$ cat src/rtl/culsans_ila_pkg.sv
// Shared types and helpers for the ACE snoop ILA monitor.
// Covers the trigger FSM encoding, the probe bundle layout and saturating arithmetic.
package culsans_ila_pkg;

  typedef enum logic [1:0] {
    ARMED     = 2'd0,
    TRIGGERED = 2'd1,
    FROZEN    = 2'd2
  } ila_state_e;

  typedef struct packed {
    logic [47:0]      addr;  // probe12
    logic [11:0][31:0] p;    // probe0..probe11
  } ila_probes_t;

  localparam int CR_DT_BIT = 0;

  function automatic logic [31:0] sat_add32(input logic [31:0] a, input logic [31:0] b);
    logic [32:0] sum;
    sum = {1'b0, a} + {1'b0, b};
    return sum[32] ? 32'hFFFF_FFFF : sum[31:0];
  endfunction

endpackage

$ cat src/rtl/ace_snoop_ila_monitor_if.sv
// Observation bundle for one ACE snoop port (AC request, CR response, CD data channels).
// The monitor only ever sees it through the slave modport, so it can never drive a handshake.
interface ace_snoop_ila_monitor_if #(
  parameter int unsigned AddrWidth = 48
);
  logic                 ac_valid;
  logic                 ac_ready;
  logic [AddrWidth-1:0] ac_addr;
  logic [3:0]           ac_snoop;
  logic                 cr_valid;
  logic                 cr_ready;
  logic [4:0]           cr_resp;
  logic                 cd_valid;
  logic                 cd_ready;
  logic                 cd_last;

  modport master (
    output ac_valid, ac_ready, ac_addr, ac_snoop,
    output cr_valid, cr_ready, cr_resp,
    output cd_valid, cd_ready, cd_last
  );

  modport slave (
    input ac_valid, ac_ready, ac_addr, ac_snoop,
    input cr_valid, cr_ready, cr_resp,
    input cd_valid, cd_ready, cd_last
  );
endinterface

$ cat src/rtl/snoop_ts_fifo.sv
// Timestamp FIFO pairing each accepted AC with its later CR.
// Head is read combinationally so the pop cycle can compute latency; push+pop when full is legal.
module snoop_ts_fifo #(
  parameter int unsigned Depth = 8,
  parameter int unsigned Width = 32
) (
  input  logic                     clk_i,
  input  logic                     rst_i,
  input  logic                     push_i,
  input  logic [Width-1:0]         data_i,
  input  logic                     pop_i,
  output logic [Width-1:0]         data_o,
  output logic                     full_o,
  output logic                     empty_o,
  output logic [$clog2(Depth):0]   usage_o
);
  localparam int unsigned PtrW = $clog2(Depth);

  logic [Width-1:0] mem_q [Depth];
  logic [PtrW:0]    wr_ptr_q, wr_ptr_d;
  logic [PtrW:0]    rd_ptr_q, rd_ptr_d;
  logic             do_push, do_pop;

  assign empty_o = (wr_ptr_q == rd_ptr_q);
  assign full_o  = (wr_ptr_q[PtrW] != rd_ptr_q[PtrW]) &&
                   (wr_ptr_q[PtrW-1:0] == rd_ptr_q[PtrW-1:0]);
  assign usage_o = wr_ptr_q - rd_ptr_q;
  assign data_o  = mem_q[rd_ptr_q[PtrW-1:0]];

  // A pop frees the head slot in the same cycle, so a full FIFO can accept a push alongside it.
  assign do_pop  = pop_i & ~empty_o;
  assign do_push = push_i & (~full_o | do_pop);

  always_comb begin
    wr_ptr_d = wr_ptr_q + {{PtrW{1'b0}}, do_push};
    rd_ptr_d = rd_ptr_q + {{PtrW{1'b0}}, do_pop};
  end

  always_ff @(posedge clk_i) begin
    if (rst_i) begin
      wr_ptr_q <= '0;
      rd_ptr_q <= '0;
    end else begin
      wr_ptr_q <= wr_ptr_d;
      rd_ptr_q <= rd_ptr_d;
    end
  end

  always_ff @(posedge clk_i) begin
    if (do_push && !rst_i) begin
      mem_q[wr_ptr_q[PtrW-1:0]] <= data_i;
    end
  end
endmodule

$ cat src/rtl/ace_snoop_ila_monitor.sv
// Passive ACE snoop-port monitor feeding the ILA probes: traffic counters, CR latency stats,
// and a trigger FSM that freezes every probe a fixed number of cycles after a latency violation.
module ace_snoop_ila_monitor
  import culsans_ila_pkg::*;
#(
  parameter int unsigned AddrWidth  = 48,
  parameter int unsigned MaxOutstd  = 8,
  parameter int unsigned LatThresh  = 256,
  parameter int unsigned HoldCycles = 16
) (
  input  logic                  clk_i,
  input  logic                  rst_i,
  input  logic                  clear_i,
  input  logic                  freeze_i,
  ace_snoop_ila_monitor_if.slave snp,
  output logic [31:0]           probe0_o,
  output logic [31:0]           probe1_o,
  output logic [31:0]           probe2_o,
  output logic [31:0]           probe3_o,
  output logic [31:0]           probe4_o,
  output logic [31:0]           probe5_o,
  output logic [31:0]           probe6_o,
  output logic [31:0]           probe7_o,
  output logic [31:0]           probe8_o,
  output logic [31:0]           probe9_o,
  output logic [31:0]           probe10_o,
  output logic [31:0]           probe11_o,
  output logic [47:0]           probe12_o
);
  localparam int unsigned UsageW = $clog2(MaxOutstd) + 1;

  ila_state_e state_q, state_d;
  logic [31:0] hold_q, hold_d;
  logic [31:0] cyc_cnt_q, cyc_cnt_d;
  logic [31:0] ac_cnt_q, ac_cnt_d, cr_cnt_q, cr_cnt_d, cd_cnt_q, cd_cnt_d;
  logic [31:0] cd_last_cnt_q, cd_last_cnt_d, occ_q, occ_d;
  logic [31:0] lat_q, lat_d, lat_max_q, lat_max_d, lat_sum_q, lat_sum_d;
  logic [31:0] cyc_out_q, cyc_out_d, dt_cnt_q, dt_cnt_d, err_cnt_q, err_cnt_d;
  logic [11:0] info_q, info_d;
  logic [47:0] addr_q, addr_d;

  logic [AddrWidth-1:0] ac_addr;
  logic                 live, ac_ev, cr_ev, cd_ev;
  logic                 fifo_push, fifo_pop, fifo_full, fifo_empty;
  logic [31:0]          fifo_ts, lat;
  logic [UsageW-1:0]    fifo_usage;
  ila_probes_t          probes;

  assign ac_addr = snp.ac_addr;

  // Nothing is observed while frozen, either by the FSM or by the manual freeze input.
  assign live  = (state_q != FROZEN) && !freeze_i;
  assign ac_ev = snp.ac_valid & snp.ac_ready & live;
  assign cr_ev = snp.cr_valid & snp.cr_ready & live;
  assign cd_ev = snp.cd_valid & snp.cd_ready & live;

  // Pop is decided on the pre-cycle state; a same-cycle pop makes room for the push.
  assign fifo_pop  = cr_ev & ~fifo_empty;
  assign fifo_push = ac_ev & (~fifo_full | fifo_pop);
  assign lat       = cyc_cnt_q - fifo_ts;

  snoop_ts_fifo #(
    .Depth (MaxOutstd),
    .Width (32)
  ) u_ts_fifo (
    .clk_i   (clk_i),
    .rst_i   (rst_i | clear_i),
    .push_i  (fifo_push),
    .data_i  (cyc_cnt_q),
    .pop_i   (fifo_pop),
    .data_o  (fifo_ts),
    .full_o  (fifo_full),
    .empty_o (fifo_empty),
    .usage_o (fifo_usage)
  );

  always_comb begin
    state_d = state_q;
    hold_d  = hold_q;
    unique case (state_q)
      ARMED: begin
        if (fifo_pop && (lat > LatThresh)) begin
          state_d = TRIGGERED;
          hold_d  = HoldCycles;
        end
      end
      TRIGGERED: begin
        if (hold_q <= 32'd1) begin
          hold_d  = '0;
          state_d = FROZEN;
        end else begin
          hold_d = hold_q - 32'd1;
        end
      end
      FROZEN:  state_d = FROZEN;
      default: state_d = ARMED;
    endcase
    if (clear_i) begin
      state_d = ARMED;
      hold_d  = '0;
    end
  end

  always_comb begin
    cyc_cnt_d     = cyc_cnt_q + 32'd1;
    ac_cnt_d      = ac_cnt_q;
    cr_cnt_d      = cr_cnt_q;
    cd_cnt_d      = cd_cnt_q;
    cd_last_cnt_d = cd_last_cnt_q;
    occ_d         = 32'(fifo_usage) + 32'(fifo_push) - 32'(fifo_pop);
    lat_d         = lat_q;
    lat_max_d     = lat_max_q;
    lat_sum_d     = lat_sum_q;
    cyc_out_d     = cyc_out_q;
    dt_cnt_d      = dt_cnt_q;
    err_cnt_d     = err_cnt_q;
    addr_d        = addr_q;
    info_d        = info_q;
    info_d[11]    = freeze_i;

    if (live) begin
      cyc_out_d     = cyc_cnt_d;
      info_d[10:9]  = state_d;
    end
    if (ac_ev) begin
      ac_cnt_d     = ac_cnt_q + 32'd1;
      addr_d       = 48'(ac_addr);
      info_d[3:0]  = snp.ac_snoop;
    end
    if (cr_ev) begin
      cr_cnt_d    = cr_cnt_q + 32'd1;
      info_d[8:4] = snp.cr_resp;
      if (snp.cr_resp[CR_DT_BIT]) dt_cnt_d = dt_cnt_q + 32'd1;
    end
    if (cd_ev) begin
      cd_cnt_d = cd_cnt_q + 32'd1;
      if (snp.cd_last) cd_last_cnt_d = cd_last_cnt_q + 32'd1;
    end
    if (fifo_pop) begin
      lat_d     = lat;
      lat_max_d = (lat > lat_max_q) ? lat : lat_max_q;
      lat_sum_d = sat_add32(lat_sum_q, lat);
    end
    if ((cr_ev && fifo_empty) || (ac_ev && fifo_full && !cr_ev)) begin
      err_cnt_d = err_cnt_q + 32'd1;
    end

    // Clear wipes everything the probes show except the free-running cycle count.
    if (clear_i) begin
      ac_cnt_d      = '0;
      cr_cnt_d      = '0;
      cd_cnt_d      = '0;
      cd_last_cnt_d = '0;
      occ_d         = '0;
      lat_d         = '0;
      lat_max_d     = '0;
      lat_sum_d     = '0;
      dt_cnt_d      = '0;
      err_cnt_d     = '0;
      addr_d        = '0;
      info_d        = '0;
    end
  end

  always_ff @(posedge clk_i) begin
    if (rst_i) begin
      state_q       <= ARMED;
      hold_q        <= '0;
      cyc_cnt_q     <= '0;
      ac_cnt_q      <= '0;
      cr_cnt_q      <= '0;
      cd_cnt_q      <= '0;
      cd_last_cnt_q <= '0;
      occ_q         <= '0;
      lat_q         <= '0;
      lat_max_q     <= '0;
      lat_sum_q     <= '0;
      cyc_out_q     <= '0;
      dt_cnt_q      <= '0;
      err_cnt_q     <= '0;
      addr_q        <= '0;
      info_q        <= '0;
    end else begin
      state_q       <= state_d;
      hold_q        <= hold_d;
      cyc_cnt_q     <= cyc_cnt_d;
      ac_cnt_q      <= ac_cnt_d;
      cr_cnt_q      <= cr_cnt_d;
      cd_cnt_q      <= cd_cnt_d;
      cd_last_cnt_q <= cd_last_cnt_d;
      occ_q         <= occ_d;
      lat_q         <= lat_d;
      lat_max_q     <= lat_max_d;
      lat_sum_q     <= lat_sum_d;
      cyc_out_q     <= cyc_out_d;
      dt_cnt_q      <= dt_cnt_d;
      err_cnt_q     <= err_cnt_d;
      addr_q        <= addr_d;
      info_q        <= info_d;
    end
  end

  always_comb begin
    probes.p[0]  = ac_cnt_q;
    probes.p[1]  = cr_cnt_q;
    probes.p[2]  = cd_cnt_q;
    probes.p[3]  = cd_last_cnt_q;
    probes.p[4]  = occ_q;
    probes.p[5]  = lat_q;
    probes.p[6]  = lat_max_q;
    probes.p[7]  = lat_sum_q;
    probes.p[8]  = cyc_out_q;
    probes.p[9]  = dt_cnt_q;
    probes.p[10] = {20'd0, info_q};
    probes.p[11] = err_cnt_q;
    probes.addr  = addr_q;
  end

  assign probe0_o  = probes.p[0];
  assign probe1_o  = probes.p[1];
  assign probe2_o  = probes.p[2];
  assign probe3_o  = probes.p[3];
  assign probe4_o  = probes.p[4];
  assign probe5_o  = probes.p[5];
  assign probe6_o  = probes.p[6];
  assign probe7_o  = probes.p[7];
  assign probe8_o  = probes.p[8];
  assign probe9_o  = probes.p[9];
  assign probe10_o = probes.p[10];
  assign probe11_o = probes.p[11];
  assign probe12_o = probes.addr;
endmodule
$ cat src/flat_wrapper.sv
// flat-port wrapper written by rule: the top's interface ports become plain ports
module ace_snoop_ila_monitor_flat import culsans_ila_pkg::*;
#(
  parameter int unsigned AddrWidth  = 48,
  parameter int unsigned MaxOutstd  = 8,
  parameter int unsigned LatThresh  = 256,
  parameter int unsigned HoldCycles = 16
)
  (clk_i, rst_i, clear_i, freeze_i, probe0_o, probe1_o, probe2_o, probe3_o, probe4_o, probe5_o, probe6_o, probe7_o, probe8_o, probe9_o, probe10_o, probe11_o, probe12_o, snp_ac_valid, snp_ac_ready, snp_ac_addr, snp_ac_snoop, snp_cr_valid, snp_cr_ready, snp_cr_resp, snp_cd_valid, snp_cd_ready, snp_cd_last);
  ace_snoop_ila_monitor_if #(.AddrWidth(AddrWidth)) snp_i ();
  input  logic clk_i;
  input  logic rst_i;
  input  logic clear_i;
  input  logic freeze_i;
  output logic [31:0] probe0_o;
  output logic [31:0] probe1_o;
  output logic [31:0] probe2_o;
  output logic [31:0] probe3_o;
  output logic [31:0] probe4_o;
  output logic [31:0] probe5_o;
  output logic [31:0] probe6_o;
  output logic [31:0] probe7_o;
  output logic [31:0] probe8_o;
  output logic [31:0] probe9_o;
  output logic [31:0] probe10_o;
  output logic [31:0] probe11_o;
  output logic [47:0] probe12_o;
  input wire logic [$bits(snp_i.ac_valid)-1:0] snp_ac_valid;
  input wire logic [$bits(snp_i.ac_ready)-1:0] snp_ac_ready;
  input wire logic [$bits(snp_i.ac_addr)-1:0] snp_ac_addr;
  input wire logic [$bits(snp_i.ac_snoop)-1:0] snp_ac_snoop;
  input wire logic [$bits(snp_i.cr_valid)-1:0] snp_cr_valid;
  input wire logic [$bits(snp_i.cr_ready)-1:0] snp_cr_ready;
  input wire logic [$bits(snp_i.cr_resp)-1:0] snp_cr_resp;
  input wire logic [$bits(snp_i.cd_valid)-1:0] snp_cd_valid;
  input wire logic [$bits(snp_i.cd_ready)-1:0] snp_cd_ready;
  input wire logic [$bits(snp_i.cd_last)-1:0] snp_cd_last;
  assign snp_i.ac_valid = snp_ac_valid;
  assign snp_i.ac_ready = snp_ac_ready;
  assign snp_i.ac_addr = snp_ac_addr;
  assign snp_i.ac_snoop = snp_ac_snoop;
  assign snp_i.cr_valid = snp_cr_valid;
  assign snp_i.cr_ready = snp_cr_ready;
  assign snp_i.cr_resp = snp_cr_resp;
  assign snp_i.cd_valid = snp_cd_valid;
  assign snp_i.cd_ready = snp_cd_ready;
  assign snp_i.cd_last = snp_cd_last;
  ace_snoop_ila_monitor #(.AddrWidth(AddrWidth), .MaxOutstd(MaxOutstd), .LatThresh(LatThresh), .HoldCycles(HoldCycles)) u_core (.clk_i(clk_i), .rst_i(rst_i), .clear_i(clear_i), .freeze_i(freeze_i), .snp(snp_i), .probe0_o(probe0_o), .probe1_o(probe1_o), .probe2_o(probe2_o), .probe3_o(probe3_o), .probe4_o(probe4_o), .probe5_o(probe5_o), .probe6_o(probe6_o), .probe7_o(probe7_o), .probe8_o(probe8_o), .probe9_o(probe9_o), .probe10_o(probe10_o), .probe11_o(probe11_o), .probe12_o(probe12_o));
endmodule
$ cat config.mk
export PLATFORM = ihp-sg13g2
export DESIGN_NAME = ace_snoop_ila_monitor_flat
export DESIGN_NICKNAME = d
export VERILOG_FILES = /design/src/rtl/culsans_ila_pkg.sv /design/src/rtl/ace_snoop_ila_monitor_if.sv /design/src/rtl/snoop_ts_fifo.sv /design/src/rtl/ace_snoop_ila_monitor.sv /design/src/flat_wrapper.sv
export SDC_FILE = /design/constraint.sdc
export NUM_CORES = 1
export LEC_CHECK = 0
export BUFFER_PORTS_ARGS = -buffer_cell sg13g2_buf_1
export CORE_MARGIN = 20
export CORE_UTILIZATION = 45
export CTS_CLUSTER_DIAMETER = 120
export CTS_CLUSTER_SIZE = 6
export DETAILED_ROUTE_END_ITERATION = 16
export PLACE_DENSITY = 0.76
export SLEW_MARGIN = 25
export SYNTH_ARGS = -nofsm -noshare
export SYNTH_HDL_FRONTEND = slang
export SYNTH_HIERARCHICAL = 1
export SYNTH_SLANG_ARGS = --single-unit
$ cat constraint.sdc
create_clock -name clk_i -period 5.4 [get_ports clk_i]
set_input_delay 0 -clock clk_i [delete_from_list [all_inputs] [get_ports clk_i]]
set_output_delay 0 -clock clk_i [all_outputs]
set_load 0.02 [all_outputs]
$ cat ihp-sg13g2_excerpts/config.mk
# Excerpt of ihp-sg13g2/config.mk
# The design's config.mk overrides what is set with ?=.
export DONT_USE_CELLS += \
sg13g2_lgcp_1 \
sg13g2_sighold \
sg13g2_slgcp_1 \
sg13g2_dfrbp_2
export IO_PLACER_V ?= Metal2
export IO_PLACER_H ?= Metal3
export MIN_ROUTING_LAYER    ?= Metal2
export MAX_ROUTING_LAYER    ?= Metal5
$ cat ihp-sg13g2_excerpts/tech.lef
# Excerpt of ihp-sg13g2/lef/sg13g2_tech.lef
LAYER Metal1
  TYPE ROUTING ;
  DIRECTION HORIZONTAL ;
  PITCH 0.42 ;
  WIDTH 0.16 ;
END Metal1
LAYER Metal2
  TYPE ROUTING ;
  DIRECTION VERTICAL ;
  PITCH 0.48 ;
  WIDTH 0.20 ;
END Metal2
LAYER Metal3
  TYPE ROUTING ;
  DIRECTION HORIZONTAL ;
  PITCH 0.42 ;
  WIDTH 0.20 ;
END Metal3
LAYER Metal4
  TYPE ROUTING ;
  DIRECTION VERTICAL ;
  PITCH 0.48 ;
  WIDTH 0.20 ;
END Metal4
LAYER Metal5
  TYPE ROUTING ;
  DIRECTION HORIZONTAL ;
  PITCH 0.42 ;
  WIDTH 0.20 ;
END Metal5
# Excerpt of ihp-sg13g2/lef/sg13g2_stdcell.lef
SITE CoreSite
  CLASS CORE ;
  SIZE 0.48 BY 3.78 ;
END CoreSite
$ cat ihp-sg13g2_excerpts/setRC.tcl
# Excerpt of ihp-sg13g2/setRC.tcl
# kohm/um and pF/um, for estimates until the routed wires are extracted.
set_layer_rc -layer Metal2 -resistance 2.53519E-03 -capacitance 1.69121E-04
set_layer_rc -layer Metal3 -resistance 1.54329E-03 -capacitance 1.82832E-04
set_layer_rc -layer Metal4 -resistance 6.31424E-04 -capacitance 1.66454E-04
set_layer_rc -layer Metal5 -resistance 6.84051E-04 -capacitance 8.57431E-05
set_wire_rc -signal -resistance 2.07259E-03 -capacitance 1.73072E-04
set_wire_rc -clock -resistance 2.48603E-03 -capacitance 1.44812E-04
$ cat ihp-sg13g2_excerpts/cells.lib
/* Excerpt of the cell library that the flow read, with its values unchanged. Cells: for some kinds
   of gate, the type with the most total area after synthesis (run 1). Some cells of the worst setup
   path after synthesis (run 1) are included. Some of that path's arcs have their delay table, with
   only the index points near the path's slews and loads. Where several tables fit an arc's edges,
   the slowest sets its delay; tables that set no delay on this path are left out. Other cells,
   attributes and tables are omitted. */
/* ihp-sg13g2/lib/sg13g2_stdcell_typ_1p20V_25C.lib */
library (sg13g2_stdcell_typ_1p20V_25C) {
  delay_model : table_lookup;
  capacitive_load_unit (1,pf);
  leakage_power_unit : "1pW";
  time_unit : "1ns";
  voltage_unit : "1V";
  nom_temperature : 25;
  nom_voltage : 1.2;
  operating_conditions (sg13g2_stdcell_typ_1p20V_25C) {
    process : 1;
    temperature : 25;
    voltage : 1.2;
  }
  lu_table_template (TIMING_DELAY_7x7ds1) {
    variable_1 : input_net_transition;
    variable_2 : total_output_net_capacitance;
  }
  cell (sg13g2_a22oi_1) {
    area : 10.8486;
    pin (Y) {
      direction : "output";
      function : "!((A1*A2)+(B1*B2))";
      max_capacitance : 0.3;
      timing () {
        related_pin : "B1";
        timing_sense : negative_unate;
        timing_type : combinational;
        when : "(A1 * !A2)";
        cell_rise (TIMING_DELAY_7x7ds1) {
          index_1 ("0.0186, 0.0966");
          index_2 ("0.001, 0.0234");
          values ( \
            "0.0570122, 0.189285", \
            "0.0875936, 0.225227" \
          );
        }
      }
    }
    pin (A1) {
      direction : "input";
      capacitance : 0.00310361;
    }
    pin (A2) {
      direction : "input";
      capacitance : 0.00309569;
    }
    pin (B1) {
      direction : "input";
      capacitance : 0.00303787;
    }
    pin (B2) {
      direction : "input";
      capacitance : 0.00301539;
    }
  }
  cell (sg13g2_dfrbpq_1) {
    area : 48.9888;
    cell_leakage_power : 510.516;
    pin (Q) {
      direction : "output";
      function : "IQ";
      max_capacitance : 0.3;
    }
    pin (CLK) {
      direction : "input";
      capacitance : 0.00276968;
    }
    pin (D) {
      direction : "input";
      capacitance : 0.00141962;
    }
    pin (RESET_B) {
      direction : "input";
      capacitance : 0.00508666;
    }
    ff (IQ,IQN) {
      clear : "RESET_B'";
      clocked_on : "CLK";
      next_state : "D";
    }
  }
  cell (sg13g2_mux2_1) {
    area : 18.144;
    cell_leakage_power : 246.339;
    pin (X) {
      direction : "output";
      function : "(!S*A0)+(S*A1)";
      max_capacitance : 0.3;
    }
    pin (A0) {
      direction : "input";
      capacitance : 0.00278055;
    }
    pin (A1) {
      direction : "input";
      capacitance : 0.00288461;
    }
    pin (S) {
      direction : "input";
      capacitance : 0.00505031;
    }
  }
  cell (sg13g2_mux4_1) {
    area : 38.1024;
    pin (X) {
      direction : "output";
      function : "(A0*(!S0*!S1))+(A1*(S0*!S1))+(A2*(!S0*S1))+(A3*(S0*S1))";
      max_capacitance : 0.3;
      timing () {
        related_pin : "S0";
        timing_sense : negative_unate;
        timing_type : combinational;
        when : "(A2 * !A3 * S1)";
        cell_fall (TIMING_DELAY_7x7ds1) {
          index_1 ("0.3294, 0.6408");
          index_2 ("0.001, 0.0234");
          values ( \
            "0.296848, 0.377372", \
            "0.352369, 0.433161" \
          );
        }
      }
    }
    pin (A0) {
      direction : "input";
      capacitance : 0.0027824;
    }
    pin (A1) {
      direction : "input";
      capacitance : 0.00275974;
    }
    pin (A2) {
      direction : "input";
      capacitance : 0.00278105;
    }
    pin (A3) {
      direction : "input";
      capacitance : 0.00284281;
    }
    pin (S0) {
      direction : "input";
      capacitance : 0.00824878;
    }
    pin (S1) {
      direction : "input";
      capacitance : 0.00501805;
    }
  }
  cell (sg13g2_nor2_1) {
    area : 7.2576;
    cell_leakage_power : 82.9235;
    pin (Y) {
      direction : "output";
      function : "!(A+B)";
      max_capacitance : 0.3;
    }
    pin (A) {
      direction : "input";
      capacitance : 0.00304068;
    }
    pin (B) {
      direction : "input";
      capacitance : 0.00291906;
    }
  }
  cell (sg13g2_o21ai_1) {
    area : 9.072;
    pin (Y) {
      direction : "output";
      function : "!((A1+A2)*B1)";
      max_capacitance : 0.3;
      timing () {
        related_pin : "A1";
        timing_sense : negative_unate;
        timing_type : combinational;
        cell_fall (TIMING_DELAY_7x7ds1) {
          index_1 ("0.0186, 0.0966");
          index_2 ("0.001, 0.0234, 0.039");
          values ( \
            "0.0463427, 0.141384, 0.206096", \
            "0.0732122, 0.176555, 0.241735" \
          );
        }
      }
    }
    pin (A1) {
      direction : "input";
      capacitance : 0.00337155;
    }
    pin (A2) {
      direction : "input";
      capacitance : 0.0033406;
    }
    pin (B1) {
      direction : "input";
      capacitance : 0.00320963;
    }
  }
  cell (sg13g2_or2_1) {
    area : 9.072;
    pin (X) {
      direction : "output";
      function : "(A+B)";
      max_capacitance : 0.3;
      timing () {
        related_pin : "A";
        timing_sense : positive_unate;
        timing_type : combinational;
        cell_rise (TIMING_DELAY_7x7ds1) {
          index_1 ("0.0966, 0.174");
          index_2 ("0.001, 0.0234");
          values ( \
            "0.0935304, 0.160028", \
            "0.117497, 0.184864" \
          );
        }
      }
    }
    pin (A) {
      direction : "input";
      capacitance : 0.00246875;
    }
    pin (B) {
      direction : "input";
      capacitance : 0.00229712;
    }
  }
}
# The excerpt's cells in the synthesized netlist (run 1)
[synth_cells_by_type]
columns = ["cell", "n", "area_um2"]
rows = [
  ["dfrbpq_1", 716, 35076.0],
  ["mux2_1", 297, 5388.8],
  ["nor2_1", 476, 3454.6],
  ["mux4_1", 64, 2438.6],
  ["o21ai_1", 159, 1442.4],
  ["a22oi_1", 24, 260.4],
  ["or2_1", 21, 190.5],
  ["other types (37)", 2110, 21215.8],
  ["all cells", 3867, 69467.0],
]

# Worst setup path after synthesis (run 1), arc by arc
# OpenSTA, ideal clock, no wires.
[synth_launch]
path_type = "register to register"
launch_clock_arrival_ns = 0.0000
[synth_path_arcs]
columns = ["cell", "arc", "edge_in_out", "input_transition_ns", "fanout", "load_pF", "cell_delay_ns"]
rows = [
  ["dfrbpq_1", "CLK -> Q", "rise -> rise", 0.0000, 1, 0.0087, 0.1698],
  ["buf_8", "A -> X", "rise -> rise", 0.0467, 6, 0.0175, 0.0760],
  ["buf_1", "A -> X", "rise -> rise", 0.0236, 10, 0.0983, 0.3262],
  ["mux4_1", "S0 -> X", "rise -> fall", 0.4060, 1, 0.0028, 0.3171],
  ["mux2_1", "A1 -> X", "fall -> fall", 0.0461, 3, 0.0101, 0.1386],
  ["nand2b_2", "A_N -> Y", "fall -> fall", 0.0556, 2, 0.0060, 0.1136],
  ["a221oi_1", "B1 -> Y", "fall -> rise", 0.0347, 2, 0.0113, 0.1937],
  ["buf_8", "A -> X", "rise -> rise", 0.2089, 10, 0.0313, 0.1388],
  ["o21ai_1", "A1 -> Y", "rise -> fall", 0.0376, 2, 0.0053, 0.0716],
  ["and3_2", "C -> X", "fall -> fall", 0.0536, 2, 0.0113, 0.1155],
  ["buf_8", "A -> X", "fall -> fall", 0.0352, 10, 0.0296, 0.0810],
  ["a221oi_1", "B2 -> Y", "fall -> rise", 0.0272, 1, 0.0039, 0.1360],
  ["[10 not listed]", "n/a", "n/a", "n/a", "n/a", "n/a", "n/a"],
  ["nand4_1", "C -> Y", "rise -> fall", 0.0715, 1, 0.0036, 0.1171],
  ["buf_4", "A -> X", "fall -> fall", 0.0824, 6, 0.0172, 0.1044],
  ["a221oi_1", "A1 -> Y", "fall -> rise", 0.0302, 3, 0.0086, 0.1790],
  ["or4_1", "A -> X", "rise -> rise", 0.1763, 1, 0.0087, 0.1654],
  ["buf_8", "A -> X", "rise -> rise", 0.0519, 3, 0.0094, 0.0753],
  ["nand4_1", "C -> Y", "rise -> fall", 0.0200, 1, 0.0029, 0.0948],
  ["a22oi_1", "B1 -> Y", "fall -> rise", 0.0825, 2, 0.0082, 0.1260],
  ["or2_1", "A -> X", "rise -> rise", 0.1146, 1, 0.0087, 0.1221],
  ["buf_8", "A -> X", "rise -> rise", 0.0482, 3, 0.0520, 0.0903],
  ["buf_16", "A -> X", "rise -> rise", 0.0402, 10, 0.0347, 0.0731],
  ["o21ai_1", "A1 -> Y", "rise -> fall", 0.0236, 1, 0.0030, 0.0564],
  ["a221oi_1", "A2 -> Y", "fall -> rise", 0.0470, 1, 0.0014, 0.1333],
]
[synth_path_end]
t_arrival_ns = 4.2308
required_time_ns = 5.2617
setup_slack_ns = 1.0308

==> flow_summary.html, run 1 <==
<table>
<tr><th>Metric</th><th>Value</th></tr>
<tr><th colspan="2">Outcome</th></tr>
<tr><td>Run status</td><td>finished with violations</td></tr>
<tr><td>Failing checks</td><td>max-fanout violations</td></tr>
<tr><th colspan="2">Setup path</th></tr>
<tr><td>Critical path launch point</td><td>u_core/u_ts_fifo/rd_ptr_q[2]$_SDFF_PP0_</td></tr>
<tr><td>R2r setup slk</td><td>between 0.3 and 0.4 ns</td></tr>
<tr><td>End of the worst register-to-register path</td><td>u_core/probe7_o[7]$_SDFFE_PP0P_</td></tr>
<tr><td>Slowest stage cell, crit path</td><td>sg13g2_dfrbpq_2</td></tr>
<tr><td>Crit path kind</td><td>flop to flop</td></tr>
<tr><td>Reg-to-reg startpoint</td><td>u_core/u_ts_fifo/rd_ptr_q[2]$_SDFF_PP0_</td></tr>
<tr><td>Highest fanout seen on the critical path</td><td>8</td></tr>
<tr><td>Largest stage delay, worst path</td><td>0.28 ns</td></tr>
<tr><td>Arrival time of data at the critical path endpoint</td><td>5.28 ns</td></tr>
<tr><td>Worst setup EP type</td><td>flop</td></tr>
<tr><td>Required time of the critical path</td><td>5.65 ns</td></tr>
<tr><td>Depth of the worst register-to-register path</td><td>28</td></tr>
<tr><td>Critical path startpoint category</td><td>flop</td></tr>
<tr><th colspan="2">GRT</th></tr>
<tr><td>GRT overflow</td><td>0</td></tr>
<tr><td>Metal2 Track Usage GR</td><td>25.7%</td></tr>
<tr><td>Vias in the first global route</td><td>approximately 30,000</td></tr>
<tr><td>Antenna violations before repair</td><td>0</td></tr>
<tr><td>Most crowded layer after global routing</td><td>Metal2</td></tr>
<tr><td>Total global-route track usage</td><td>10.3%</td></tr>
<tr><td>Maximum number of pins on one net before global-route repair</td><td>17</td></tr>
<tr><td>Global-route wire length before repair</td><td>230,000 um</td></tr>
<tr><td>Metal3 Usage GRT</td><td>16.3%</td></tr>
<tr><td>GR Layer Usage Metal4</td><td>0.251%</td></tr>
<tr><th colspan="2">Power and ir drop</th></tr>
<tr><td>Peak VDD IR</td><td>0.00496 V</td></tr>
<tr><td>Power Dens Cells</td><td>between 150 and 200 nW/um2</td></tr>
<tr><td>Static leakage</td><td>around 4800 nW</td></tr>
<tr><th colspan="2">Synth</th></tr>
<tr><td>Yosys warning total</td><td>5</td></tr>
<tr><td>Sequential area share after synthesis</td><td>50.5%</td></tr>
<tr><td>Most repeated cell in the gate-level netlist after synthesis</td><td>sg13g2_dfrbpq_1</td></tr>
<tr><td>Register bit total from synthesis</td><td>716</td></tr>
<tr><td>Cell type with the largest total area after synthesis</td><td>sg13g2_dfrbpq_1</td></tr>
<tr><td>Cells taking the most area after synthesis</td><td>sg13g2_dfrbpq_1 50%, sg13g2_mux2_1 7.8%, sg13g2_nor2_1 5.0%</td></tr>
<tr><td>Post-Syn Instances</td><td>~3,900</td></tr>
<tr><td>Distinct cell type count after synthesis</td><td>44</td></tr>
<tr><td>Synth top area share</td><td>50.5%</td></tr>
<tr><td>Synthesized area</td><td>69,500 um2</td></tr>
<tr><td>Commonest cells in the netlist</td><td>716 x sg13g2_dfrbpq_1, 476 x sg13g2_nor2_1, 350 x sg13g2_nand2_1</td></tr>
<tr><td>Primary flip-flop cell chosen by synthesis mapping</td><td>sg13g2_dfrbpq_1</td></tr>
<tr><td>Mean Syn Cell Area</td><td>18.0 um2</td></tr>
<tr><th colspan="2">Placed design</th></tr>
<tr><td>Input/output buffers</td><td>~480</td></tr>
<tr><td>Placed wire-length estimate</td><td>117,000 um</td></tr>
<tr><td>Placer Congestion</td><td>0.643</td></tr>
<tr><td>Cells after DPL</td><td>4,926</td></tr>
<tr><td>Post-placement worst setup slack</td><td>0.189 ns</td></tr>
<tr><th colspan="2">Die</th></tr>
<tr><td>Die Footprint</td><td>187,000 um2</td></tr>
<tr><td>Chip height</td><td>433 um</td></tr>
<tr><td>Die Wd</td><td>433 um</td></tr>
<tr><td>Count of pins on the block boundary</td><td>500</td></tr>
<tr><td>Initial cell density of the core</td><td>a little under half</td></tr>
<tr><td>Core outline area</td><td>153,000 um2</td></tr>
<tr><td>Number of core rows</td><td>103</td></tr>
<tr><td>Well Taps</td><td>0</td></tr>
<tr><th colspan="2">Timing</th></tr>
<tr><td>RSZ-0062 raised after global routing</td><td>no</td></tr>
<tr><td>Setup TNS</td><td>0 ns</td></tr>
<tr><td>Pins over their fanout limit</td><td>1</td></tr>
<tr><td>Worst-Margin Slew</td><td>0.851 ns</td></tr>
<tr><td>Highest clock rate</td><td>199 MHz</td></tr>
<tr><td>Max-slew violation count</td><td>0</td></tr>
<tr><td>Slew margin rel.</td><td>66.1%</td></tr>
<tr><td>Post-route clock period utilization</td><td>93.2%</td></tr>
<tr><td>Number of hold violations in the final report</td><td>0</td></tr>
<tr><td>Worst setup margin</td><td>0.368 ns</td></tr>
<tr><td>Final critical path time including I/O delays and setup</td><td>5.03 ns</td></tr>
<tr><td>Final setup vio count</td><td>0</td></tr>
<tr><td>Layout Skew</td><td>about 0.018 ns</td></tr>
<tr><th colspan="2">Hold path</th></tr>
<tr><td>Cell depth of the worst min-delay path</td><td>5</td></tr>
<tr><td>Type of the most critical hold path</td><td>primary input to flop</td></tr>
<tr><td>Worst hold path startpoint</td><td>snp_cr_ready</td></tr>
<tr><td>Endpoint of the worst hold-timing path</td><td>u_core/probe1_o[0]$_SDFFE_PP0P_</td></tr>
<tr><th colspan="2">Detailed routing</th></tr>
<tr><td>Metal4 Routed Length</td><td>5940 um</td></tr>
<tr><td>Per-cell via count in the routed design</td><td>5.88</td></tr>
<tr><td>Amount of wire on Metal3 after detailed routing</td><td>67,200 um</td></tr>
<tr><td>WL final</td><td>around 150,000 um</td></tr>
<tr><td>Vias after detailed routing</td><td>approximately 30,000</td></tr>
<tr><td>Wl on Metal2</td><td>79,900 um</td></tr>
<tr><td>Number of detailed-routing iterations run before antenna repair</td><td>5</td></tr>
<tr><td>Remaining routing DRC violations</td><td>0</td></tr>
<tr><td>Average wire per standard cell</td><td>29.6 um</td></tr>
<tr><td>Count of routing violations after the opening detailed-route iteration</td><td>1,956</td></tr>
<tr><td>Number of nets still failing antenna checks after routing</td><td>0</td></tr>
<tr><th colspan="2">CTS</th></tr>
<tr><td>H-tree level count</td><td>5</td></tr>
<tr><td>Clock Tree Root</td><td>sg13g2_buf_16</td></tr>
<tr><td>Insertion delay of the later-clocked pin in the worst-skew pair</td><td>0.40 ns</td></tr>
<tr><td>Clock sink total</td><td>716</td></tr>
<tr><td>Max clock buf depth</td><td>4</td></tr>
<tr><td>Total clock buffers created by CTS</td><td>about 170</td></tr>
<tr><td>TritonCTS clock tree</td><td>done</td></tr>
<tr><td>Clk pin slew, worst setup/hold paths</td><td>~0.020 ns</td></tr>
<tr><th colspan="2">Cells and area</th></tr>
<tr><td>Nets</td><td>5,245</td></tr>
<tr><td>Max FFs per register</td><td>256</td></tr>
<tr><td>Number of antenna repair diodes</td><td>0</td></tr>
<tr><td>Growth of design area from synthesis to finish</td><td>22.8%</td></tr>
<tr><td>Non-filler instance count after layout</td><td>just over 5,000</td></tr>
<tr><td>Share of cells above drive strength 1</td><td>4.44%</td></tr>
<tr><th colspan="2">Flow run</th></tr>
<tr><td>Max-capacitance violation count</td><td>0</td></tr>
</table>
cells in the final DEF, fill, tap and decap left out, types with 64 or more instances in the layout:
cell,instances
sg13g2_and2_1,79
sg13g2_dfrbpq_1,715
sg13g2_nand3_1,111
sg13g2_nand2_1,350
sg13g2_nor2_1,476
sg13g2_nand2b_1,71
sg13g2_buf_16,177
sg13g2_mux2_1,297
sg13g2_inv_1,130
sg13g2_buf_1,766
sg13g2_o21ai_1,159
sg13g2_nor3_1,64
sg13g2_mux4_1,64
sg13g2_xor2_1,139
sg13g2_tiehi,716
sg13g2_a221oi_1,66
sg13g2_xnor2_1,179
sg13g2_a21oi_1,227
sg13g2_dlygate4sd3_1,66
critical path, delay by kind of cell (launching register included):
family | cells | cell delay [ns]
muxes | 2 | 0.38
AOI/OAI and AO/OA | 13 | 1.97
buffers and inverters | 7 | 1.22
and+or+nand+nor | 6 | 1.02
DFF | 1 | 0.28
cell type report:
cell class,count,area (um2)
Sequential cell,716,35100
Multi-Input combinational cell,2575,29300
Tie cell,736,5340
Clock inverter,1,10.9
Timing Repair Buffer,848,6830
Fill cell,7759,67600
Inverter,131,715
Clock buffer,177,8030
repair_timing:
action	4_1_cts	5_1_grt
gates resized for setup	0	4
setup buffers	0	14
endpoints found under the setup margin	0	51
hold buffers	66	0
endpoints found under the hold margin	81	0
power breakdown:
part           switching (mW)  internal [mW]
clock                    1.94           4.76
combinational           0.577          0.306
sequential            0.00847           7.22
total                    2.52           12.3
stage by stage:
step | instance area, um2 | hold WS, ns | utilization (%) | total power [mW]
after detailed placement | 76100 | 0.171 | 49.8 | 8.08
after CTS | 85200 | 0.000808 | 55.7 | 14.8
after global placement | 76100 | 0.166 | 49.8 | 8.07
final | 85300 | 0.0574 | 55.8 | 14.8
after global routing | 85300 | 0.0305 | 55.8 | 15.1
after floorplan | 74800 | 0.106 | - | 7.94
how the worst max path moves through the flow:
| stage | endpoint | cells after the start |
|---|---|---|
| after floorplan | u_core/probe7_o[23]$_SDFFE_PP0P_ | 33 |
| after global placement | u_core/probe7_o[3]$_SDFFE_PP0P_ | 27 |
| after detailed placement | u_core/probe7_o[7]$_SDFFE_PP0P_ | 25 |
| after CTS | u_core/probe7_o[7]$_SDFFE_PP0P_ | 25 |
| after global routing | u_core/probe7_o[2]$_SDFFE_PP0P_ | 28 |
| final | u_core/probe7_o[7]$_SDFFE_PP0P_ | 28 |
metal layers:
metal	part of all wire, %	up-vias
Metal5	0.12	-
Metal1	-	15500
Metal4	3.9	16
Metal3	44	902
Metal2	52	14100
cells by family after synthesis:
group	synth area share [%]
and+or+nand+nor	16.9
DFF	50.5
buffers and inverters	7.28
AOI/OAI and AO/OA	7.39
muxes	11.3
xor gates and xnor gates	6.64
other	0.0313
Note: power is estimated with default switching activity, not from simulation.
==> run 2: changes to the inputs <==
Settings changed: RECOVER_POWER set to 50.
==> run 2 against run 1 <==
Effect of this change:
- the flow still finishes with violations (max-fanout violations)
- total power about the same
- via count about the same
- final cell count unchanged
- worst setup slack improved by 0.024 ns
- register-to-register slack improved by 0.02 ns
- critical endpoint unchanged
- largest cell class unchanged
- highest routed layer unchanged
==> flow_summary.html, run 2 (synthesis results as in run 1) <==
<table>
<tr><th>Metric</th><th>Value</th></tr>
<tr><th colspan="2">Detailed routing</th></tr>
<tr><td>Vias after detailed routing</td><td>30,500</td></tr>
<tr><td>Number of nets still failing antenna checks after routing</td><td>0</td></tr>
<tr><td>Average wire per standard cell</td><td>about 30 um</td></tr>
<tr><td>Amount of wire on Metal3 after detailed routing</td><td>67,100 um</td></tr>
<tr><td>Per-cell via count in the routed design</td><td>5.88</td></tr>
<tr><td>WL final</td><td>153,000 um</td></tr>
<tr><td>Wl on Metal2</td><td>80,300 um</td></tr>
<tr><td>Metal4 Routed Length</td><td>5810 um</td></tr>
<tr><td>Remaining routing DRC violations</td><td>0</td></tr>
<tr><td>Count of routing violations after the opening detailed-route iteration</td><td>2,025</td></tr>
<tr><td>Number of detailed-routing iterations run before antenna repair</td><td>5</td></tr>
<tr><th colspan="2">GRT</th></tr>
<tr><td>GRT overflow</td><td>0</td></tr>
<tr><td>Metal2 Track Usage GR</td><td>25.7%</td></tr>
<tr><td>Most crowded layer after global routing</td><td>Metal2</td></tr>
<tr><td>Total global-route track usage</td><td>10.3%</td></tr>
<tr><td>Maximum number of pins on one net before global-route repair</td><td>17</td></tr>
<tr><td>Antenna violations before repair</td><td>0</td></tr>
<tr><td>Metal3 Usage GRT</td><td>approximately 16%</td></tr>
<tr><td>Vias in the first global route</td><td>between 30,000 and 40,000</td></tr>
<tr><td>Global-route wire length before repair</td><td>~230,000 um</td></tr>
<tr><td>GR Layer Usage Metal4</td><td>less than 1%</td></tr>
<tr><th colspan="2">Cells and area</th></tr>
<tr><td>Number of antenna repair diodes</td><td>0</td></tr>
<tr><td>Fin area</td><td>85,300 um2</td></tr>
<tr><td>Commonest cells after routing, fill and taps aside</td><td>767 x sg13g2_buf_1, 716 x sg13g2_tiehi, 715 x sg13g2_dfrbpq_1</td></tr>
<tr><td>Final core area utilization</td><td>55.8%</td></tr>
<tr><td>Max FFs per register</td><td>256</td></tr>
<tr><td>Growth of design area from synthesis to finish</td><td>22.8%</td></tr>
<tr><td>Nets</td><td>5,245</td></tr>
<tr><td>Non-filler instance count after layout</td><td>5,184</td></tr>
<tr><td>Share of cells above drive strength 1</td><td>around 4.3%</td></tr>
<tr><td>Most frequent standard cell in the layout excluding fill and tap cells</td><td>sg13g2_buf_1</td></tr>
<tr><th colspan="2">Timing</th></tr>
<tr><td>Worst setup margin</td><td>around 0.4 ns</td></tr>
<tr><td>Max-slew violation count</td><td>0</td></tr>
<tr><td>Slew margin rel.</td><td>64.9%</td></tr>
<tr><td>Post-route clock period utilization</td><td>between 90 and 100%</td></tr>
<tr><td>Layout Skew</td><td>between 0.015 and 0.02 ns</td></tr>
<tr><td>Worst hold-check slack</td><td>0.116 ns</td></tr>
<tr><td>Final setup vio count</td><td>0</td></tr>
<tr><td>Number of hold violations in the final report</td><td>0</td></tr>
<tr><td>Worst-Margin Slew</td><td>0.880 ns</td></tr>
<tr><td>RSZ-0062 raised after global routing</td><td>no</td></tr>
<tr><td>Final critical path time including I/O delays and setup</td><td>around 5.0 ns</td></tr>
<tr><td>Pins over their fanout limit</td><td>1</td></tr>
<tr><td>Setup TNS</td><td>0 ns</td></tr>
<tr><td>Highest clock rate</td><td>200 MHz</td></tr>
<tr><th colspan="2">Setup path</th></tr>
<tr><td>Slowest stage cell, crit path</td><td>sg13g2_dfrbpq_2</td></tr>
<tr><td>Highest fanout seen on the critical path</td><td>8</td></tr>
<tr><td>Arrival time of data at the critical path endpoint</td><td>5.25 ns</td></tr>
<tr><td>Worst setup EP type</td><td>flop</td></tr>
<tr><td>Crit path kind</td><td>flop to flop</td></tr>
<tr><td>Required time of the critical path</td><td>roughly 5.7 ns</td></tr>
<tr><td>Critical path startpoint category</td><td>flop</td></tr>
<tr><td>Largest stage delay, worst path</td><td>0.28 ns</td></tr>
<tr><th colspan="2">Placed design</th></tr>
<tr><td>Post-placement worst setup slack</td><td>0.189 ns</td></tr>
<tr><td>Cells after DPL</td><td>4,926</td></tr>
<tr><td>Input/output buffers</td><td>~480</td></tr>
<tr><td>Placer Congestion</td><td>0.643</td></tr>
<tr><td>Placed wire-length estimate</td><td>about 120,000 um</td></tr>
<tr><td>Placed Area</td><td>about 76,000 um2</td></tr>
<tr><th colspan="2">Power and ir drop</th></tr>
<tr><td>Total design power</td><td>approximately 15 mW</td></tr>
<tr><td>Power Dens Cells</td><td>174 nW/um2</td></tr>
<tr><td>Peak VDD IR</td><td>0.00496 V</td></tr>
<tr><td>Static leakage</td><td>4800 nW</td></tr>
<tr><th colspan="2">Die</th></tr>
<tr><td>Die Wd</td><td>between 400 and 500 um</td></tr>
<tr><td>Die Footprint</td><td>between 150,000 and 200,000 um2</td></tr>
<tr><td>Well Taps</td><td>0</td></tr>
<tr><td>Number of core rows</td><td>103</td></tr>
<tr><td>Core outline area</td><td>approximately 150,000 um2</td></tr>
<tr><td>Count of pins on the block boundary</td><td>500</td></tr>
<tr><td>Initial cell density of the core</td><td>a little under half</td></tr>
<tr><td>Chip height</td><td>approximately 430 um</td></tr>
<tr><th colspan="2">Outcome</th></tr>
<tr><td>Failing checks</td><td>max-fanout violations</td></tr>
<tr><td>Run status</td><td>finished with violations</td></tr>
<tr><th colspan="2">Hold path</th></tr>
<tr><td>Type of the most critical hold path</td><td>primary input to flop</td></tr>
<tr><th colspan="2">Flow run</th></tr>
<tr><td>Max-capacitance violation count</td><td>0</td></tr>
<tr><th colspan="2">CTS</th></tr>
<tr><td>Clock sink total</td><td>716</td></tr>
<tr><td>TritonCTS clock tree</td><td>done</td></tr>
<tr><td>Clk pin slew, worst setup/hold paths</td><td>approximately 0.02 ns</td></tr>
<tr><td>Total clock buffers created by CTS</td><td>roughly 170</td></tr>
<tr><td>Clock Tree Root</td><td>sg13g2_buf_16</td></tr>
<tr><td>H-tree level count</td><td>5</td></tr>
<tr><td>Max clock buf depth</td><td>4</td></tr>
<tr><td>Insertion delay of the later-clocked pin in the worst-skew pair</td><td>0.40 ns</td></tr>
</table>
## run 2: cell count changes in the layout (fill, tap and decap cells not counted)
cell / before / now
sg13g2_buf_1: 766 / 767
sg13g2_nor3_1: 64 / 66
sg13g2_and4_2: 1 / 0
sg13g2_or2_1: 21 / 22
sg13g2_nor4_2: 2 / 1
sg13g2_or2_2: 2 / 1
sg13g2_nor3_2: 6 / 4
sg13g2_buf_2: 11 / 10
sg13g2_and4_1: 41 / 42
sg13g2_nor4_1: 23 / 24
## run 2: power by group
| part | total [mW] | switching (mW) | internal, mW |
|---|---|---|---|
| registers | 7.22 | 0.00847 | 7.22 |
| logic | 0.883 | 0.577 | 0.306 |
| clock network | 6.70 | 1.93 | 4.76 |
## run 2: metal layers
layer,up-vias,part of all wire (%)
Metal1,15500,-
Metal2,14000,52
Metal3,943,44
Metal4,19,3.8
Metal5,-,0.064
## run 2: path summary, 6_finish.rpt
check                                                             start                               to  slack, ns  depth (start not counted)
worst max-delay path            u_core/u_ts_fifo/rd_ptr_q[2]$_SDFF_PP0_  u_core/probe7_o[7]$_SDFFE_PP0P_       0.39                         28
worst min-delay path                                       snp_cr_ready    u_core/info_q[5]$_SDFFE_PP0P_       0.12                          5
worst max register to register  u_core/u_ts_fifo/rd_ptr_q[2]$_SDFF_PP0_  u_core/probe7_o[7]$_SDFFE_PP0P_       0.39                         28
worst min register to register            u_core/info_q[9]$_SDFFE_PP0P_    u_core/info_q[9]$_SDFFE_PP0P_       0.29                          2
## run 2: critical path: cells and delay by family (launching register included)
family / cells / cell delay [ns]
flops: 1 / 0.28
compound gates: 13 / 1.97
mux: 2 / 0.38
simple gates: 6 / 1.01
buf+inv: 7 / 1.22
## run 2: what timing repair did
action | in CTS | in global routing
endpoints found under the setup margin | 0 | 51
endpoints found under the hold margin | 81 | 0
gates resized for setup | 0 | 4
setup buffers | 0 | 14
hold buffers | 66 | 0
## run 2: final cells by class
class | count | area [um2]
multi-input cells | 2575 | 29300
flip-flops and latches | 716 | 35100
clock buffers | 177 | 8030
repair buffers | 848 | 6830
tie cells | 736 | 5340
inverters | 131 | 715
fillers | 7761 | 67600
clock inverters | 1 | 10.9
==> run 3: changes to the inputs <==
Settings changed: CORE_ASPECT_RATIO set to 0.75.
==> run 3 against run 2 <==
Effect of this change:
- register-to-register slack lost 0.11 ns
- design area is 0.18% higher
- count of clock-buffer cells in the layout did not move
- worst hold slack gained 0.031 ns
- flip-flop and latch count unchanged
- total power up 0.30%
- clock skew rose by 0.027 ns
- largest cell class unchanged
- non-clock buffer count grew 17
- global-route usage rose by 0.18 points
- combinational power grew 3.6%
- critical path type unchanged
- the flow still finishes with violations (max-fanout violations)
- final cell count grew 0.33%
==> flow_summary.html, run 3 (synthesis results as in run 1) <==
<table>
<tr><th>Metric</th><th>Value</th></tr>
<tr><th colspan="2">Outcome</th></tr>
<tr><td>Run status</td><td>finished with violations</td></tr>
<tr><td>Failing checks</td><td>max-fanout violations</td></tr>
<tr><th colspan="2">Timing</th></tr>
<tr><td>Final setup vio count</td><td>0</td></tr>
<tr><td>Slew margin rel.</td><td>between 60 and 70%</td></tr>
<tr><td>Worst hold-check slack</td><td>around 0.15 ns</td></tr>
<tr><td>Pins over their fanout limit</td><td>1</td></tr>
<tr><td>Number of hold violations in the final report</td><td>0</td></tr>
<tr><td>Worst-Margin Slew</td><td>0.864 ns</td></tr>
<tr><td>Layout Skew</td><td>0.0456 ns</td></tr>
<tr><td>Highest clock rate</td><td>195 MHz</td></tr>
<tr><td>Max-slew violation count</td><td>0</td></tr>
<tr><td>Post-route clock period utilization</td><td>~95%</td></tr>
<tr><td>Final critical path time including I/O delays and setup</td><td>5.12 ns</td></tr>
<tr><th colspan="2">Detailed routing</th></tr>
<tr><td>Number of detailed-routing iterations run before antenna repair</td><td>5</td></tr>
<tr><td>Per-cell via count in the routed design</td><td>5.87</td></tr>
<tr><td>Average wire per standard cell</td><td>30.3 um</td></tr>
<tr><td>WL final</td><td>157,000 um</td></tr>
<tr><td>Vias after detailed routing</td><td>30,500</td></tr>
<tr><td>Number of nets still failing antenna checks after routing</td><td>0</td></tr>
<tr><td>Count of routing violations after the opening detailed-route iteration</td><td>around 1,900</td></tr>
<tr><td>Remaining routing DRC violations</td><td>0</td></tr>
<tr><th colspan="2">CTS</th></tr>
<tr><td>Max clock buf depth</td><td>4</td></tr>
<tr><td>Clock sink total</td><td>between 700 and 800</td></tr>
<tr><td>TritonCTS clock tree</td><td>done</td></tr>
<tr><td>Clk pin slew, worst setup/hold paths</td><td>about 0.020 ns</td></tr>
<tr><td>H-tree level count</td><td>5</td></tr>
<tr><td>Total clock buffers created by CTS</td><td>169</td></tr>
<tr><td>Clock Tree Root</td><td>sg13g2_buf_16</td></tr>
<tr><td>Insertion delay of the later-clocked pin in the worst-skew pair</td><td>0.42 ns</td></tr>
<tr><th colspan="2">Setup path</th></tr>
<tr><td>Worst setup EP type</td><td>flop</td></tr>
<tr><td>Arrival time of data at the critical path endpoint</td><td>~5.4 ns</td></tr>
<tr><td>End of the worst register-to-register path</td><td>u_core/probe7_o[6]$_SDFFE_PP0P_</td></tr>
<tr><td>Number of buffer and inverter instances along the worst setup path</td><td>7</td></tr>
<tr><td>Worst path top cell family by delay</td><td>compound AO/OA/AOI/OAI gates</td></tr>
<tr><td>Required time of the critical path</td><td>5.67 ns</td></tr>
<tr><td>Most frequent CP cell</td><td>sg13g2_a221oi_1</td></tr>
<tr><td>Critical path launch point</td><td>u_core/u_ts_fifo/rd_ptr_q[2]$_SDFF_PP0_</td></tr>
<tr><td>Largest stage delay, worst path</td><td>0.32 ns</td></tr>
<tr><td>Reg-to-reg startpoint</td><td>u_core/u_ts_fifo/rd_ptr_q[2]$_SDFF_PP0_</td></tr>
<tr><td>R2r setup slk</td><td>0.28 ns</td></tr>
<tr><td>Critical path startpoint category</td><td>flop</td></tr>
<tr><td>Depth of the worst register-to-register path</td><td>29</td></tr>
<tr><td>Crit path kind</td><td>flop to flop</td></tr>
<tr><td>Highest fanout seen on the critical path</td><td>8</td></tr>
<tr><td>Slowest stage cell, crit path</td><td>sg13g2_a221oi_1</td></tr>
<tr><th colspan="2">Cells and area</th></tr>
<tr><td>Commonest cells after routing, fill and taps aside</td><td>780 x sg13g2_buf_1, 716 x sg13g2_dfrbpq_1, 716 x sg13g2_tiehi</td></tr>
<tr><td>Area occupied by registers</td><td>35,100 um2</td></tr>
<tr><td>Number of antenna repair diodes</td><td>0</td></tr>
<tr><td>Multi-input gate area in the final layout</td><td>29,300 um2</td></tr>
<tr><td>Fin area</td><td>85,400 um2</td></tr>
<tr><td>Most frequent standard cell in the layout excluding fill and tap cells</td><td>sg13g2_buf_1</td></tr>
<tr><td>Share of cells above drive strength 1</td><td>under 10%</td></tr>
<tr><td>Filler Cells Inserted</td><td>7,784</td></tr>
<tr><td>Nets</td><td>5,262</td></tr>
<tr><td>Growth of design area from synthesis to finish</td><td>23.0%</td></tr>
<tr><td>Max FFs per register</td><td>256</td></tr>
<tr><th colspan="2">GRT</th></tr>
<tr><td>GRT overflow</td><td>0</td></tr>
<tr><td>Global-route wire length before repair</td><td>232,000 um</td></tr>
<tr><td>Vias in the first global route</td><td>31,100</td></tr>
<tr><td>Maximum number of pins on one net before global-route repair</td><td>17</td></tr>
<tr><td>Antenna violations before repair</td><td>0</td></tr>
<tr><td>Total global-route track usage</td><td>10.5%</td></tr>
<tr><th colspan="2">Die</th></tr>
<tr><td>Die Footprint</td><td>188,000 um2</td></tr>
<tr><td>Chip height</td><td>380 um</td></tr>
<tr><td>Well Taps</td><td>0</td></tr>
<tr><td>Count of pins on the block boundary</td><td>500</td></tr>
<tr><td>Initial cell density of the core</td><td>between 40% and 50%</td></tr>
<tr><td>Die Wd</td><td>494 um</td></tr>
<tr><td>Core outline area</td><td>152,000 um2</td></tr>
<tr><td>Number of core rows</td><td>89</td></tr>
<tr><th colspan="2">Power and ir drop</th></tr>
<tr><td>Combinational fraction of design power</td><td>under 10%</td></tr>
<tr><td>Total design power</td><td>between 10 and 15 mW</td></tr>
<tr><td>Sw Pwr</td><td>2.56 mW</td></tr>
<tr><td>Internal power of the cells</td><td>approximately 12 mW</td></tr>
<tr><td>Peak VDD IR</td><td>0.00493 V</td></tr>
<tr><td>Clock power share</td><td>45.2%</td></tr>
<tr><td>Power Dens Cells</td><td>174 nW/um2</td></tr>
<tr><td>Sequential share of power</td><td>between 40% and 50%</td></tr>
<tr><td>Static leakage</td><td>4750 nW</td></tr>
<tr><td>Switching Share</td><td>approximately 17%</td></tr>
<tr><th colspan="2">Placed design</th></tr>
<tr><td>Input/output buffers</td><td>around 480</td></tr>
<tr><td>Placed Area</td><td>roughly 76,000 um2</td></tr>
<tr><td>Placer Congestion</td><td>0.552</td></tr>
<tr><td>Placed wire-length estimate</td><td>121,000 um</td></tr>
<tr><th colspan="2">Flow run</th></tr>
<tr><td>Max-capacitance violation count</td><td>0</td></tr>
<tr><th colspan="2">Hold path</th></tr>
<tr><td>Cell depth of the worst min-delay path</td><td>4</td></tr>
<tr><td>Endpoint of the worst hold-timing path</td><td>u_core/probe12_o[15]$_SDFFE_PP0P_</td></tr>
<tr><td>Worst hold path startpoint</td><td>snp_ac_addr[15]</td></tr>
<tr><td>Type of the most critical hold path</td><td>primary input to flop</td></tr>
</table>
run 3: worst register-to-register path, delay by kind of cell (launching register included):
family                    cells  stage delay (ns)
muxes                         2             0.45
and+or+nand+nor               9             1.38
buffers and inverters         7             1.02
xor gates and xnor gates      1             0.22
DFF                           1             0.27
AOI/OAI and AO/OA            10             1.64
run 3: area by class of cell:
type / instances / area share (%)
inverter: 131 / 0.835
clock inverter: 1 / 0.0127
tie: 736 / 6.25
multi-input combinational: 2575 / 34.3
timing repair buffer: 865 / 8.16
sequential: 716 / 41.1
clock buffer: 177 / 9.40
run 3: through the flow:
step	utilization (%)	TNS (ns)	worst slack (ns)	cells
2_1_floorplan	-	0	1.03	4600
3_3_place_gp	50.0	0	0.308	4939
4_1_cts	55.9	0	0.0928	5183
5_1_grt	56.0	-0.130	-0.0397	5201
3_5_place_dp	50.0	0	0.137	4939
6_report	56.0	0	0.282	5201
run 3: timing repair:
item / 4_1_cts / 5_1_grt
hold endpoints to repair: 69 / 0
resized for setup: 0 / 11
setup endpoints to repair: 0 / 83
setup buffers: 0 / 18
hold buffers: 66 / 0
run 3: how the worst max path moves through the flow:
stage / endpoint / slack, ns / cells after the start
6_report: u_core/probe7_o[6]$_SDFFE_PP0P_ / 0.28 / 29
5_1_grt: u_core/probe7_o[22]$_SDFFE_PP0P_ / -0.04 / 28
4_1_cts: u_core/probe7_o[19]$_SDFFE_PP0P_ / 0.09 / 26
3_5_place_dp: u_core/probe7_o[25]$_SDFFE_PP0P_ / 0.14 / 26
3_3_place_gp: u_core/probe7_o[29]$_SDFFE_PP0P_ / 0.31 / 26
2_1_floorplan: u_core/probe7_o[23]$_SDFFE_PP0P_ / 1.03 / 33
run 3: per-layer routing:
layer	wire length (um)	GRT usage, %
Metal2	79900	25.0
Metal3	70100	17.3
Metal4	7200	0.653
Metal5	114	0
run 3: power by group through the flow:
stage / clock (mW) / combinational [mW] / sequential [mW]
finish: 6.71 / 0.915 / 7.22
global route: 6.97 / 0.994 / 7.22
CTS: 6.74 / 0.863 / 7.22
detailed placement: 0 / 0.826 / 7.28
global placement: 0 / 0.814 / 7.28
floorplan: 0 / 0.664 / 7.28
